===== src/rtl/gnr_attractor_ctrl.sv =====
// Floyd tortoise/hare attractor search sequencer for a dual-state boolean-network node array.
// Optional period measurement after the meeting point: define ATTR_PERIOD_EN.
module gnr_attractor_ctrl #(
  parameter int N_NODES = 188,
  parameter int CNT_W   = 32
) (
  input  logic               clk,
  input  logic               rst,
  input  logic [CNT_W-1:0]   cfg_max_steps,
  input  logic               in_valid,
  output logic               in_ready,
  input  logic [N_NODES-1:0] in_state,
  output logic               nos_reset,
  output logic [N_NODES-1:0] nos_init,
  output logic               nos_start_s0,
  output logic               nos_start_s1,
  input  logic [N_NODES-1:0] nos_s0,
  input  logic [N_NODES-1:0] nos_s1,
  output logic               out_valid,
  input  logic               out_ready,
  output logic [CNT_W-1:0]   out_steps,
  output logic [N_NODES-1:0] out_state,
  output logic               out_timeout,
  output logic [CNT_W-1:0]   out_period
);

  typedef enum logic [2:0] {S_IDLE, S_LOAD, S_RUN, S_PERIOD, S_DONE} state_t;

  state_t           state;
  logic [CNT_W-1:0] lim;
  logic [CNT_W-1:0] t;
  logic             eq;
  logic             match;
  logic             t_hit;
  logic             run_go;

  function automatic logic [CNT_W-1:0] sat_inc(input logic [CNT_W-1:0] v);
    return (&v) ? v : v + 1'b1;
  endfunction

  // t==1 always compares equal (both copies took exactly one step), so it is ignored.
  assign eq     = (nos_s0 == nos_s1);
  assign match  = eq && (t >= CNT_W'(2));
  assign t_hit  = (t == lim);
  assign run_go = (state == S_RUN) && !match && !t_hit;

  assign nos_reset = (state == S_LOAD);

`ifdef ATTR_PERIOD_EN
  logic [CNT_W-1:0] p;
  logic             per_done;
  logic             p_hit;
  logic             per_go;

  assign per_done = (p != '0) && eq;
  assign p_hit    = (p == lim);
  // s0 stays frozen at the meeting state while s1 walks the cycle.
  assign per_go   = (state == S_PERIOD) && !per_done && !p_hit;
`else
  logic per_go;
  assign per_go     = 1'b0;
  assign out_period = '0;
`endif

  assign nos_start_s0 = run_go;
  assign nos_start_s1 = run_go | per_go;

  always_ff @(posedge clk) begin
    if (rst) begin
      state       <= S_IDLE;
      in_ready    <= 1'b1;
      nos_init    <= '0;
      lim         <= '0;
      t           <= '0;
      out_valid   <= 1'b0;
      out_steps   <= '0;
      out_state   <= '0;
      out_timeout <= 1'b0;
`ifdef ATTR_PERIOD_EN
      p           <= '0;
      out_period  <= '0;
`endif
    end else begin
      case (state)
        S_IDLE: begin
          if (in_valid) begin
            nos_init <= in_state;
            lim      <= cfg_max_steps;
            in_ready <= 1'b0;
            state    <= S_LOAD;
          end
        end
        S_LOAD: begin
          t           <= '0;
          out_timeout <= 1'b0;
`ifdef ATTR_PERIOD_EN
          p           <= '0;
          out_period  <= '0;
`endif
          state       <= S_RUN;
        end
        S_RUN: begin
          if (match) begin
            out_steps <= t;
            out_state <= nos_s1;
`ifdef ATTR_PERIOD_EN
            p         <= '0;
            state     <= S_PERIOD;
`else
            out_valid <= 1'b1;
            state     <= S_DONE;
`endif
          end else if (t_hit) begin
            out_timeout <= 1'b1;
            out_steps   <= t;
            out_state   <= nos_s1;
            out_valid   <= 1'b1;
            state       <= S_DONE;
          end else begin
            t <= sat_inc(t);
          end
        end
`ifdef ATTR_PERIOD_EN
        S_PERIOD: begin
          if (per_done) begin
            out_period <= p;
            out_valid  <= 1'b1;
            state      <= S_DONE;
          end else if (p_hit) begin
            out_timeout <= 1'b1;
            out_period  <= '0;
            out_valid   <= 1'b1;
            state       <= S_DONE;
          end else begin
            p <= sat_inc(p);
          end
        end
`endif
        S_DONE: begin
          if (out_ready) begin
            out_valid <= 1'b0;
            in_ready  <= 1'b1;
            state     <= S_IDLE;
          end
        end
        default: state <= S_IDLE;
      endcase
    end
  end

endmodule


===== config.mk =====
export PLATFORM = ihp-sg13g2
export DESIGN_NAME = gnr_attractor_ctrl
export DESIGN_NICKNAME = d
export VERILOG_FILES = /design/src/rtl/gnr_attractor_ctrl.sv
export SDC_FILE = /design/constraint.sdc
export NUM_CORES = 1
export LEC_CHECK = 0
export ABC_CLOCK_PERIOD_IN_PS = 2000
export BUFFER_PORTS_ARGS = -buffer_cell sg13g2_buf_2
export CAP_MARGIN = 20
export CORE_MARGIN = 24
export CORE_UTILIZATION = 34
export DETAILED_ROUTE_END_ITERATION = 16
export GPL_ROUTABILITY_DRIVEN = 0
export PLACE_DENSITY = 0.58
export SETUP_SLACK_MARGIN = 0.15
export SLEW_MARGIN = 5
export SYNTH_ARGS = -nofsm -noshare
export SYNTH_HDL_FRONTEND = slang
export SYNTH_SLANG_ARGS = --single-unit

===== constraint.sdc =====
create_clock -name clk -period 2 [get_ports clk]
set_input_delay 0.1 -clock clk [delete_from_list [all_inputs] [get_ports clk]]
set_output_delay 0.1 -clock clk [all_outputs]
set_load 0.05 [all_outputs]

# Word level (Yosys, flattened, before mapping)
# Index checks and enable logic that the tools add are counted.
# classes
add_sub_neg	1
eq_ne	12
reduce_logical	18
mux	22
n_lt_le_gt_ge	1
# ops
op	count
$mux W188	2
$eq A188 B188 Y1	1
$mux W32	5
$pmux W32 S2	1
$add A32 B1 Y32 const B	1
$eq A32 B32 Y1	1
$ge A32 B2 Y1 const B	1
$reduce_and A32 Y1	1
$mux W3	4
$ne A2 B2 Y1 const B	6
$pmux W3 S4	1
$reduce_and A3 Y1	4
$reduce_bool A2 Y1	4
$mux W1	6
$pmux W1 S2	3
$reduce_and A2 Y1	2
$reduce_and A4 Y1	1
$eq A3 B1 Y1 const B	1
$eq A3 B2 Y1 const B	1
$eq A3 B3 Y1 const B	1
$logic_and A1 B1 Y1	3
$logic_not A3 Y1	1
$ne A3 B3 Y1 const B	1
$logic_not A1 Y1	2
# totals
out_inout_bits	446
word_cells	63
ff_bits	478

# Longest topological paths before layout
# Gate-level depths: netlist of the first run.
# logic_depth
depth_word	5
mapped_depth	14

# Worst setup path after synthesis of the first run
# Ideal clock, no wire load.
# synth_path
kind	register to register
startpoint	reg t[2]
endpoint	reg t[15]
slack_ps	232
arrival_ps	1644
setup_time_ps	124
path_stages_with_launch	15
path_cell_list	dfrbpq_1 buf_8 nand3_1 buf_4 or3_2 buf_8 nor4_2 and4_2 and2_2 buf_8 and2_2 buf_16 buf_16 o21ai_1 a21oi_2
# synth_between
elab_chain_len	5
elab_cells_between_ends	13
# synth_lines
item	line_no	text
start, declared	31	logic [CNT_W-1:0] t;
start signal, assigned	120	t <= sat_inc(t);
$add A32 B1 Y32	38	return (&v) ? v : v + 1'b1;
$mux W32	38	
$mux W32	113	end else if (t_hit) begin
$mux W32	103	if (match) begin
$pmux W32 S2	84	case (state)
# Parallel ways exist; a longest one is shown, timed or not. The select of a mux whose other input is x is not followed.
# A chain may end at the register's enable or synchronous reset.

# Final worst setup path of the first run
# layout_path
startpoint	in nos_s1[129]
endpoint	reg out_state[154]
# layout_between
elab_chain_len	4
elab_cells_between_ends	5
# layout_lines
item	line_no	text
start, declared	18	input logic [N_NODES-1:0] nos_s1,
$eq A188 B188 Y1 *	42	assign eq = (nos_s0 == nos_s1);
$logic_and A1 B1 Y1 *	43	assign match = eq && (t >= CNT_W'(2));
$reduce_bool A2 Y1 (no source line)	n/a	
$reduce_and A2 Y1 (no source line)	n/a	
end signal, assigned	105	out_state <= nos_s1;
end signal, assigned	116	out_state <= nos_s1;
end, declared	22	output logic [N_NODES-1:0] out_state,
# Every way passes the cells marked *; elsewhere a longest branch is shown, timed or not.

==> results of run 1 <==
==> worst paths after layout <==
path / end / slack [ns] / cells after the start
worst max-delay path: out_state[154]$_SDFFE_PP0P_ / 0.03 / 17
worst min-delay path: out_state[35]$_SDFFE_PP0P_ / 0.09 / 3
worst max register to register: out_steps[31]$_SDFFE_PP0P_ / 0.05 / 17
worst min register to register: nos_init[31]$_SDFFE_PP0P_ / 0.29 / 2
==> layout make-up <==
type	count	share of cell area [%]
Inverter	63	0.468
Clock inverter	1	0.00975
Antenna cell	2	0.0146
Multi-Input combinational cell	2008	28.1
Tie cell	510	4.97
Timing Repair Buffer	1932	30.0
Clock buffer	81	4.94
Sequential cell	478	31.5
==> report_power, final <==
| group | switching [mW] | internal (mW) | total (mW) |
|---|---|---|---|
| registers | 0.121 | 13.3 | 13.5 |
| clock network | 3.14 | 5.89 | 9.03 |
| logic | 1.97 | 1.53 | 3.50 |
==> kinds of logic (layout without fill, tap and decap cells) <==
logic type / Yosys count / after routing / synth area share, %
AOI/OAI and AO/OA: 287 / 287 / 5.68
and+or+nand+nor: 1359 / 1359 / 25.2
muxes: 220 / 220 / 8.43
buffers and inverters: 311 / 2077 / 6.83
other: 2 / 512 / 0.0307
xor gates and xnor gates: 142 / 142 / 4.35
DFF: 478 / 478 / 49.5
==> routing by layer <==
layer	track usage, %	vias up	share of wire, %
Metal3	22.4	889	46
Metal1	-	13666	-
Metal4	0.964	26	5.1
Metal2	31.7	13254	49
Metal5	0	-	0.061
==> through the flow <==
stage / setup WS, ns / instance area (um2)
after CTS: 0.0236 / 71600
after floorplan: 0.232 / 51000
after global routing: -0.177 / 74400
final: 0.0266 / 74400
after detailed placement: -0.559 / 62000
after global placement: -0.343 / 62000
==> flip-flops by register name, summed over array words and instances, names as in the netlist <==
signal       count
state            3
lim             32
t               32
out_valid        1
out_state      188
out_steps       32
nos_init       188
in_ready         1
out_timeout      1
==> worst register-to-register path, stage by stage, from the launching register on <==
cell,delay (ns)
dfrbpq_2,0.19
nor4_2,0.16
buf_1,0.12
nand4_1,0.15
nor2_2,0.11
buf_8,0.10
nor3_2,0.04
and4_2,0.13
buf_1,0.08
buf_2,0.07
a21oi_2,0.07
nor2_2,0.07
buf_8,0.09
buf_16,0.09
buf_16,0.09
buf_16,0.08
buf_16,0.08
mux2_1,0.13
==> timing repair <==
| action | CTS | global route |
|---|---|---|
| setup buffers | 29 | 36 |
| hold buffers | 330 | 49 |
| pin swaps | 21 | 34 |
| resized for setup | 64 | 133 |
| cloned | 0 | 0 |
| setup endpoints to repair | 247 | 250 |
| endpoints found under the hold margin | 331 | 49 |
==> cells in the final DEF, fill, tap and decap left out, types with 24 or more instances in the layout <==
cell / count
o21ai_1: 35
nand4_1: 63
buf_1: 352
nand2_1: 481
tielo: 32
a21oi_1: 224
xor2_1: 106
buf_2: 1081
buf_4: 24
dfrbpq_1: 457
buf_16: 133
buf_8: 44
nor4_1: 82
tiehi: 478
nor2b_1: 544
inv_1: 62
nor2_1: 66
xnor2_1: 36
dlygate4sd3_1: 379
mux2_1: 220
==> impl_results.md, run 1 <==
- VDD IR-drop max: approximately 9.7 mV
- Cell Area, Synth: around 47000 um2
- Row count: just under 100
- Util after Layout: 53.9%
- CTS tree: built
- Ys flop type: dfrbpq_1
- Total GRT Usage: between 10% and 20%
- Vias: around 28000
- Clock buffer depth: 3
- First-pass DRT Iterations: 5
- Dpl cells: 4547
- Starting Density: 34.3%
- Area of the multi-input gates: 20900 um2
- Hold Path Class: primary input to flop
- Setup-failing EPs final: 0
- Syn Inst Count: between 2000 and 3000
- Final wirelength: just under 200000 um
- TritonCTS buffer count: between 70 and 80
- Final HPWL DP: 164000 um
- Setup crit end kind: flop
- CP Buf/Inv Count: 9
- Synth top area share: between 40% and 50%
- Crit path max fanout: 8
- Critical Path Most Common Cell: buf_2
- Largest stage delay on the critical path: 0.23 ns
- Share of layout cells above drive strength 1: a little over a quarter
- Metal3 WL: 88400 um
- Leak: about 4600 nW
- Area grow syn2layout: 57.2%
- Synthesized area per cell: around 17 um2
- Power density cells: between 300 and 400 nW/um2
- Metal4 WL post-DR: approximately 9800 um
- Post-route insts no fill: 5075
- WP data arrival: between 2 and 2.5 ns
- Grt ovf: 0
- CTS Sinks: 478
- Worst hold slack: slightly below 0.09 ns
- Dominant cell type by area after synthesis: dfrbpq_1
- Fillers: ~7800
- Setup crit start: nos_s1[129]
- Routed WL per cell: ~38 um
- Synth Warn #: 1
- Vias/cell: ~5.5
- Hold path start: nos_s1[35]
- RSZ-0062 raised after global routing: true
- Final worst path period need: a little under 2 ns
- Slew Limit Fails: 0
- Number of antenna violations at the first check in global routing: 2
- Pin count of the biggest net entering global routing: 17
- Total negative slack: 0 ns
- Crit path max-delay cell type: and4_2
- Design Power: around 26 mW
- Die Wd: 421 um
- Synth Register Bits: 478
- Metal2 wire length: 95600 um
- PortBufs: between 1000 and 1500
- Htree depth: 4
- I/O pin count: 1046
- Synth unique cells: 41
- Failing checks: max-fanout violations
- Max-Cap Viols: 0
- Final hold violation count: 0
- Sequential Area: between 20000 and 25000 um2
- Crit Path Category: primary input to flop
- Synth top area cells: dfrbpq_1, nor2b_1, mux2_1, nand2_1, a21oi_1
- Status: complete, but fails checks
- Clock Pin Slew Worst Setup and Hold Paths: around 0.020 ns
- Worst r2r src: t[7]$_SDFFE_PP0P_
- First-pass GRT wire length: approximately 260000 um
- Crit path launch type: primary input
- Clock Skews: 0.0458 ns
- CP top delay family: simple AND/OR/NAND/NOR gates
- Skew-Pair Late Insertion Delay: between 0.3 and 0.4 ns
- Number of global-route vias before repair: between 20000 and 30000
- Sequential-to-total area share from yosys stat: 49.5%
- Least-Margin Pin Slew: 0.390 ns
- Max-fanout violation count: 1
- Final #Nets: 5670
- Required time worst endpoint: roughly 2.2 ns
- Top-count cell post-synth: nor2b_1
- Fmax: 507 MHz
- Initial DRC Count: 2063
- Root Driver: buf_16
- Period utilisation layout: about 100%
- Commonest cells in the netlist: nor2b_1, nand2_1, dfrbpq_1, a21oi_1, mux2_1
- Die Y: 421 um
- Chain of cells forming the critical path: buf_2, xnor2_1, nand4_1, nor4_2, buf_2, and4_1, and4_2, buf_1, buf_2, a21oi_2, nor2_2, buf_8, buf_16, buf_4, buf_8, buf_16, mux2_1
- Antenna-violating nets left: 0
- Core Area: around 140000 um2
- Total Die Area: about 180000 um2
- Tap cells: 0
- # DRC: 0
- Slew headroom: 84.4%
Power figures use the tool's default switching activity.
==> inputs of run 2 (changes only) <==
PLACE_DENSITY = unset   (was 0.58)
PLACE_DENSITY_LB_ADDON = 0.25   (was unset)
==> impl_results.md, run 2 (same netlist as run 1, synthesis figures left out) <==
- Vias/cell: 5.50 (+0.24%)
- Post-route insts no fill: 5005 (-1.4%)
- I/O pin count: 1046 (unchanged)
- P_int: 20.7 mW (-0.17%)
- Max-Cap Viols: 0 (unchanged)
- TritonCTS buffer count: 77 (unchanged)
- VDD IR-drop max: 10.7 mV (+10%)
- WP data arrival: 2.13 ns (-0.08 ns)
- Crit Path Category: flop to flop
- Most frequent cells in the layout: buf_2, nor2b_1, nand2_1, tiehi, dfrbpq_1
- Setup crit end: t[17]$_SDFFE_PP0P_
- # DRC: 0 (unchanged)
- Vias: 27518 (-1.1%)
- Crit path max-delay cell type: or3_2
- Die Y: 421 um (unchanged)
- Period utilisation layout: 96.8% (-1.9 points)
- Setup-failing EPs final: 0 (unchanged)
- Skew-Pair Late Insertion Delay: 0.35 ns (-0.02 ns)
- Routed WL per cell: 38.4 um (+0.34%)
- Sequential Power Share: 51.8% (about the same)
- Setup crit start: t[2]$_SDFFE_PP0P_
- Fillers: 7795 (+0.46%)
- Share of layout cells above drive strength 1: 27.0% (+0.051 points)
- Clock Skews: 0.0242 ns (-0.0216 ns)
- Gate power share: 13.3% (-0.2 points)
- Htree depth: 4 (unchanged)
- Worst r2r src: t[2]$_SDFFE_PP0P_
- Final wirelength: 192000 um (-1.0%)
- Root Driver: buf_16
- Largest stage delay on the critical path: 0.23 ns (about the same)
- Row count: 98 (unchanged)
- Dpl cells: 4563 (+0.35%)
- Flop-to-flop setup slack: 0.06 ns (about the same)
- Number of global-route vias before repair: 28084 (+0.39%)
- PortBufs: 1013 (unchanged)
- Die Wd: 421 um (unchanged)
- Setup crit end kind: flop
- Chain of cells forming the critical path: buf_2, nand3_1, buf_1, or3_2, nor4_2, and4_2, and2_2, and2_2, buf_2, buf_8, nor3_2, o21ai_1
- Starting Density: 34.3% (unchanged)
- Final hold violation count: 0 (unchanged)
- Crit path launch type: flop
- Crit path max fanout: 8 (unchanged)
- Util after Layout: 52.9% (-1.0 points)
- First-pass DRT Iterations: 5 (unchanged)
- Fmax: 516 MHz (+1.9%)
- Power density cells: 356 nW/um2 (+1.8%)
- Final HPWL DP: 161000 um (-1.4%)
- Slew Limit Fails: 0 (unchanged)
- Design Power: 26.0 mW (about the same)
- CTS Sinks: 478 (unchanged)
- Number of antenna violations at the first check in global routing: 4 (+2)
- First-pass GRT wire length: 256000 um (+0.29%)
- Pin count of the biggest net entering global routing: 17 (unchanged)
- Area grow syn2layout: 54.3%
- Total Die Area: 177000 um2 (unchanged)
- Grt ovf: 0 (unchanged)
- Sw power: 5.25 mW (+0.32%)
- Total GRT Usage: 13.5% (about the same)
- RSZ-0062 raised after global routing: true
- Final #Nets: 5601 (-1.2%)
- Worst-case reg-to-reg path depth: 12 (-5)
- Biggest regs: nos_init: 188 flops, out_state: 188 flops
- Final worst path period need: 1.94 ns (-0.0372 ns)
- Least-Margin Pin Slew: 0.389 ns (-0.00172 ns)
- Clock share of power: 34.9% (about the same)
- Max-fanout violation count: 1 (unchanged)
- Initial DRC Count: 1967 (-4.7%)
- CTS tree: built
- Status: complete, but fails checks
- Required time worst endpoint: 2.19 ns (-0.04 ns)
- Antenna-violating nets left: 0 (unchanged)
- Reg2reg end: t[17]$_SDFFE_PP0P_
- Tap cells: 0 (unchanged)
- Total negative slack: 0 ns (unchanged)
- Core Area: 138000 um2 (unchanged)
- Hold Path Class: primary input to flop
- Failing checks: max-fanout violations
- Leak: 4630 nW (+1.4%)
- Slew headroom: 84.5% (about the same)
- Clock Pin Slew Worst Setup and Hold Paths: 0.03 ns (about the same)
- Sw Share: 20.2% (+0.078 points)
- Clock buffer depth: 3 (unchanged)
- Most common cell after layout, fill and taps aside: buf_2
==> run 2: cell count changes in the layout (fill, tap and decap cells not counted), moves of 2 or more <==
cell,change
buf_1,+9
dfrbpq_1,+10
dfrbpq_2,-10
buf_16,-6
buf_2,-3
buf_4,+2
dlygate4sd3_1,-72
==> run 2: worst max-delay path, delay by kind of cell, from the launching register on <==
kind	cells	cell delay [ns]
AOI/OAI and AO/OA	1	0.12
buffers and inverters	4	0.43
DFF	1	0.20
and+or+nand+nor	7	1.07
==> run 2: power by group through the flow <==
| stage | Sequential (mW) | Combinational (mW) | Clock [mW] |
|---|---|---|---|
| after floorplan | 13.9 | 1.11 | 0 |
| after global placement | 13.5 | 2.89 | 0 |
| after detailed placement | 13.5 | 2.90 | 0 |
| after CTS | 13.4 | 3.35 | 9.13 |
| after global routing | 13.5 | 3.69 | 9.50 |
| final | 13.4 | 3.46 | 9.06 |
==> run 2: cell type report <==
type                    count  area, um2  area share (%)
inverters                  63        348           0.477
clock buffers              81       3670            5.03
clock inverters             1       7.26         0.00994
diodes                      1       5.44         0.00745
repair buffers           1863      20900            28.7
flip-flops and latches    478      23400            32.1
tie cells                 510       3700            5.07
multi-input cells        2008      20900            28.6
==> run 2: per-stage QoR <==
stage | setup WS (ns) | hold WS [ns] | instance area [um2]
after global routing | -0.0746 | 0.00187 | 73000
after CTS | 0.00253 | 0.00175 | 72200
after floorplan | 0.232 | 0.201 | 51000
after detailed placement | -0.430 | 0.273 | 62100
after global placement | -0.363 | 0.271 | 62100
final | 0.0638 | 0.0695 | 73000
==> run 2: how the worst min path moves through the flow <==
stage / startpoint / endpoint / slack, ns / cells after the start
3_3_place_gp: in_state[154] / nos_init[154]$_SDFFE_PP0P_ / 0.27 / 3
3_5_place_dp: in_state[121] / nos_init[121]$_SDFFE_PP0P_ / 0.27 / 3
5_1_grt: nos_s1[142] / out_state[142]$_SDFFE_PP0P_ / 0.002 / 3
4_1_cts: nos_s1[106] / out_state[106]$_SDFFE_PP0P_ / 0.002 / 3
6_report: nos_s1[32] / out_state[32]$_SDFFE_PP0P_ / 0.07 / 3
2_1_floorplan: cfg_max_steps[0] / lim[0]$_SDFFE_PP0P_ / 0.20 / 2
==> run 2: metal layers <==
metal / share of wire [%] / track usage [%] / routed length, um
Metal2: 50 / 32.4 / 96600
Metal3: 45 / 21.8 / 86000
Metal4: 4.6 / 0.873 / 8770
Metal5: 0.33 / 0.117 / 636
==> run 2: repair_timing <==
action / in CTS / in global routing
pin swaps: 37 / 23
hold buffers: 289 / 18
setup buffers: 29 / 23
hold endpoints to repair: 291 / 18
endpoints found under the setup margin: 256 / 255
gates resized for setup: 121 / 45
==> inputs of run 3 (changes only) <==
ABC_AREA = 1   (was unset)
==> impl_results.md, run 3 <==
- Status: complete, but fails checks
- Max-fanout violation count: 1 (unchanged)
- Largest stage delay on the critical path: 0.18 ns (-0.05 ns)
- Synth top area cells: dfrbpq_1, a21oi_1, o21ai_1, inv_1, buf_1
- Slew Limit Fails: 0 (unchanged)
- Clock Pin Slew Worst Setup and Hold Paths: 0.02 ns (about the same)
- Total Die Area: 161000 um2 (-9.5%)
- Util after Layout: 59.0% (+6.2 points)
- Slew headroom: 85.7% (+1.2 points)
- Crit path max-delay cell type: dfrbpq_2
- First-pass DRT Iterations: 5 (unchanged)
- Number of antenna violations at the first check in global routing: 1 (-3)
- Crit Path Category: flop to flop
- Skew-Pair Late Insertion Delay: 0.36 ns (about the same)
- Total GRT Usage: 13.4% (-0.12 points)
- Crit path max fanout: 3 (-5)
- Htree depth: 4 (unchanged)
- Metal2 GRT Util: 31.6% (-0.86 points)
- GR Util Metal3: 22.2% (+0.43 points)
- Metal4 Use GR: 0.681% (-0.19 points)
- Clock Skews: 0.0447 ns (+0.0205 ns)
- RSZ-0062 raised after global routing: true
- Synth top area share: 55.4% (+5.9 points)
- Sw power: 5.45 mW (+3.7%)
- Final hold violation count: 0 (unchanged)
- Antenna-violating nets left: 0 (unchanged)
- Fmax: 389 MHz (-25%)
- Simple-gate share of the synthesized area: 8.44% (-17 points)
- CP top delay family: buffers and inverters
- Setup crit start: t[1]$_SDFFE_PP0P_
- Failing checks: max-fanout violations, negative setup slack
- Hold Crit Depth: 3 (unchanged)
- Final #Nets: 5684 (+1.5%)
- Most common cell after layout, fill and taps aside: buf_2
- Share of layout cells above drive strength 1: 28.1% (+1.2 points)
- Syn Inst Count: 2709 (-3.2%)
- Synth Register Bits: 478 (unchanged)
- Starting Density: 34.5% (+0.26 points)
- Final setup margin: -0.573 ns (-0.637 ns)
- Number of diodes: 0 (-1)
- WP data arrival: 2.78 ns (+0.65 ns)
- Least-Margin Pin Slew: 0.359 ns (-0.0296 ns)
- Gate power share: 14.1% (+0.8 points)
- Top-count cell post-synth: inv_1
- Cell Area, Synth: 42300 um2 (-11%)
- Metal4 WL post-DR: 9930 um (+13%)
- Area grow syn2layout: 71.0%
- Final wirelength: 176000 um (-8.1%)
- Row count: 92 (-6.1%)
- GRT busiest layer: Metal2
- Routed WL per cell: 34.7 um (-9.6%)
- Fillers: 6322 (-19%)
- Crit. path cell count: 28 (+16)
- Critical Path Most Common Cell: buf_1
- Synth Warn #: 1 (unchanged)
- Vias/cell: 5.46 (-0.66%)
- Design Power: 26.3 mW (+1.4%)
- Post-route insts no fill: 5087 (+1.6%)
- First-pass GRT wire length: 234000 um (-8.9%)
- Compound-Gate Fraction of Synth Area: 21.0% (+15 points)
- Synthesized area per cell: 15.6 um2 (-7.7%)
- # DRC: 0 (unchanged)
- Dominant cell type by area after synthesis: dfrbpq_1
- Biggest regs: nos_init: 188 flops, out_state: 188 flops
- Pin count of the biggest net entering global routing: 17 (unchanged)
- Dpl cells: 4554 (-0.20%)
- Die Wd: 401 um (-4.8%)
- Vias: 27785 (+0.97%)
- Hold Path Class: primary input to flop
- CTS Sinks: 478 (unchanged)
- Required time worst endpoint: 2.21 ns (+0.02 ns)
- Power density cells: 364 nW/um2 (+2.3%)
- Clock buffer depth: 3 (unchanged)
- Final worst path period need: 2.57 ns (+0.637 ns)
- Tap cells: 0 (unchanged)
- Metal3 WL: 80100 um (-6.8%)
- Number of global-route vias before repair: 26881 (-4.3%)
- Post-synthesis xor/xnor area fraction: 4.15% (-0.20 points)
- Grt ovf: 0 (unchanged)
- Root Driver: buf_16
- VDD IR-drop max: 6.16 mV (-42%)
- Worst-case reg-to-reg path depth: 28 (+16)
- CTS tree: built
- Largest family of logic cells by synthesized area: compound AO/OA/AOI/OAI gates
- Worst r2r src: t[1]$_SDFFE_PP0P_
- Synth unique cells: 32 (-22%)
- Die Y: 401 um (-4.8%)
- Post-synthesis mux area share: 0% (-8.4 points)
- Hold path start: nos_s1[179]
- Setup crit end kind: flop
- Sw Share: 20.7% (+0.46 points)
- Max-Cap Viols: 0 (unchanged)
- TritonCTS buffer count: 77 (unchanged)
- Final HPWL DP: 144000 um (-11%)
- Sequential Power Share: 51.8% (about the same)
- CP Buf/Inv Count: 17 (+13)
- PortBufs: 1013 (unchanged)
- Metal2 wire length: 85700 um (-11%)
- Setup-failing EPs final: 253 (+253)
- DP Worst Slack: -0.856 ns (-0.426 ns)
- Leak: 3800 nW (-18%)
- I/O pin count: 1046 (unchanged)
- Most frequent cells in the layout: buf_2, inv_1, tiehi, dfrbpq_1, o21ai_1
- Core Area: 123000 um2 (-11%)
- Crit path launch type: flop
- Sequential-to-total area share from yosys stat: 55.4% (+5.9 points)
- P_int: 20.9 mW (+0.78%)
- Period utilisation layout: 129% (+32 points)
- Commonest cells in the netlist: inv_1, dfrbpq_1, a21oi_1, o21ai_1, buf_1
- Clock share of power: 34.1% (-0.8 points)
- Ys flop type: dfrbpq_1
- Initial DRC Count: 2098 (+6.7%)
- Worst hold slack: 0.0508 ns (-0.0187 ns)
[run 3: cell types whose count changed after synthesis, sizes merged, moves of 220 or more]
cell | before | now
a21oi | 227 | 452
inv | 63 | 515
mux2 | 220 | 0
nand2 | 483 | 80
nor2b | 545 | 18
o21ai | 35 | 446
[run 3: cell type report]
class                   instances  area [um2]  share of cell area, %
tie cells                     510        3700                   5.12
clock buffers                  81        3670                   5.08
flip-flops and latches        478       23400                   32.4
repair buffers               2019       24200                   33.4
clock inverters                 1        7.26                 0.0100
inverters                     515        2850                   3.94
multi-input cells            1483       14500                   20.1
[run 3: kinds of logic (layout without fill, tap and decap cells)]
group	Yosys count	after routing
AO/OA/AOI/OAI	963	963
XOR/XNOR	121	121
buffers and inverters	746	2616
flip-flops	478	478
other	2	510
AND/OR/NAND/NOR	399	399
[run 3: per-stage QoR]
step | setup TNS (ns) | cell area [um2]
2_1_floorplan | -11.56 | 46000
3_3_place_gp | -141.26 | 58600
3_5_place_dp | -151.10 | 58600
4_1_cts | -29.41 | 68700
5_1_grt | -82.47 | 72300
6_report | -41.66 | 72300
[run 3: timing repair]
item	4_1_cts	5_1_grt
setup buffers	48	70
hold buffers	317	16
endpoints found under the setup margin	258	258
resized for setup	108	242
hold endpoints to repair	320	16
pin swaps	20	81
[run 3: final timing paths]
path                                  to  slack, ns
max                   t[13]$_SDFFE_PP0P_      -0.57
min          out_state[179]$_SDFFE_PP0P_       0.05
max reg2reg           t[13]$_SDFFE_PP0P_      -0.57
min reg2reg    nos_init[50]$_SDFFE_PP0P_       0.28
[run 3: power by group through the flow]
stage	Sequential, mW	Clock [mW]	Combinational [mW]
4_1_cts	13.6	9.02	3.57
6_report	13.6	8.97	3.71
3_3_place_gp	13.7	0	3.11
5_1_grt	13.7	9.41	3.96
3_5_place_dp	13.7	0	3.12
2_1_floorplan	14.2	0	1.10
[run 3: routing by layer]
metal | up-vias | part of all wire [%]
Metal3 | 1178 | 45
Metal1 | 13500 | -
Metal2 | 13070 | 49
Metal5 | - | 0.35
Metal4 | 37 | 5.6
[run 3: worst min-delay path: stages]
cell	delay (ns)
buf_2	0.10
o21ai_1	0.10
a21oi_1	0.03
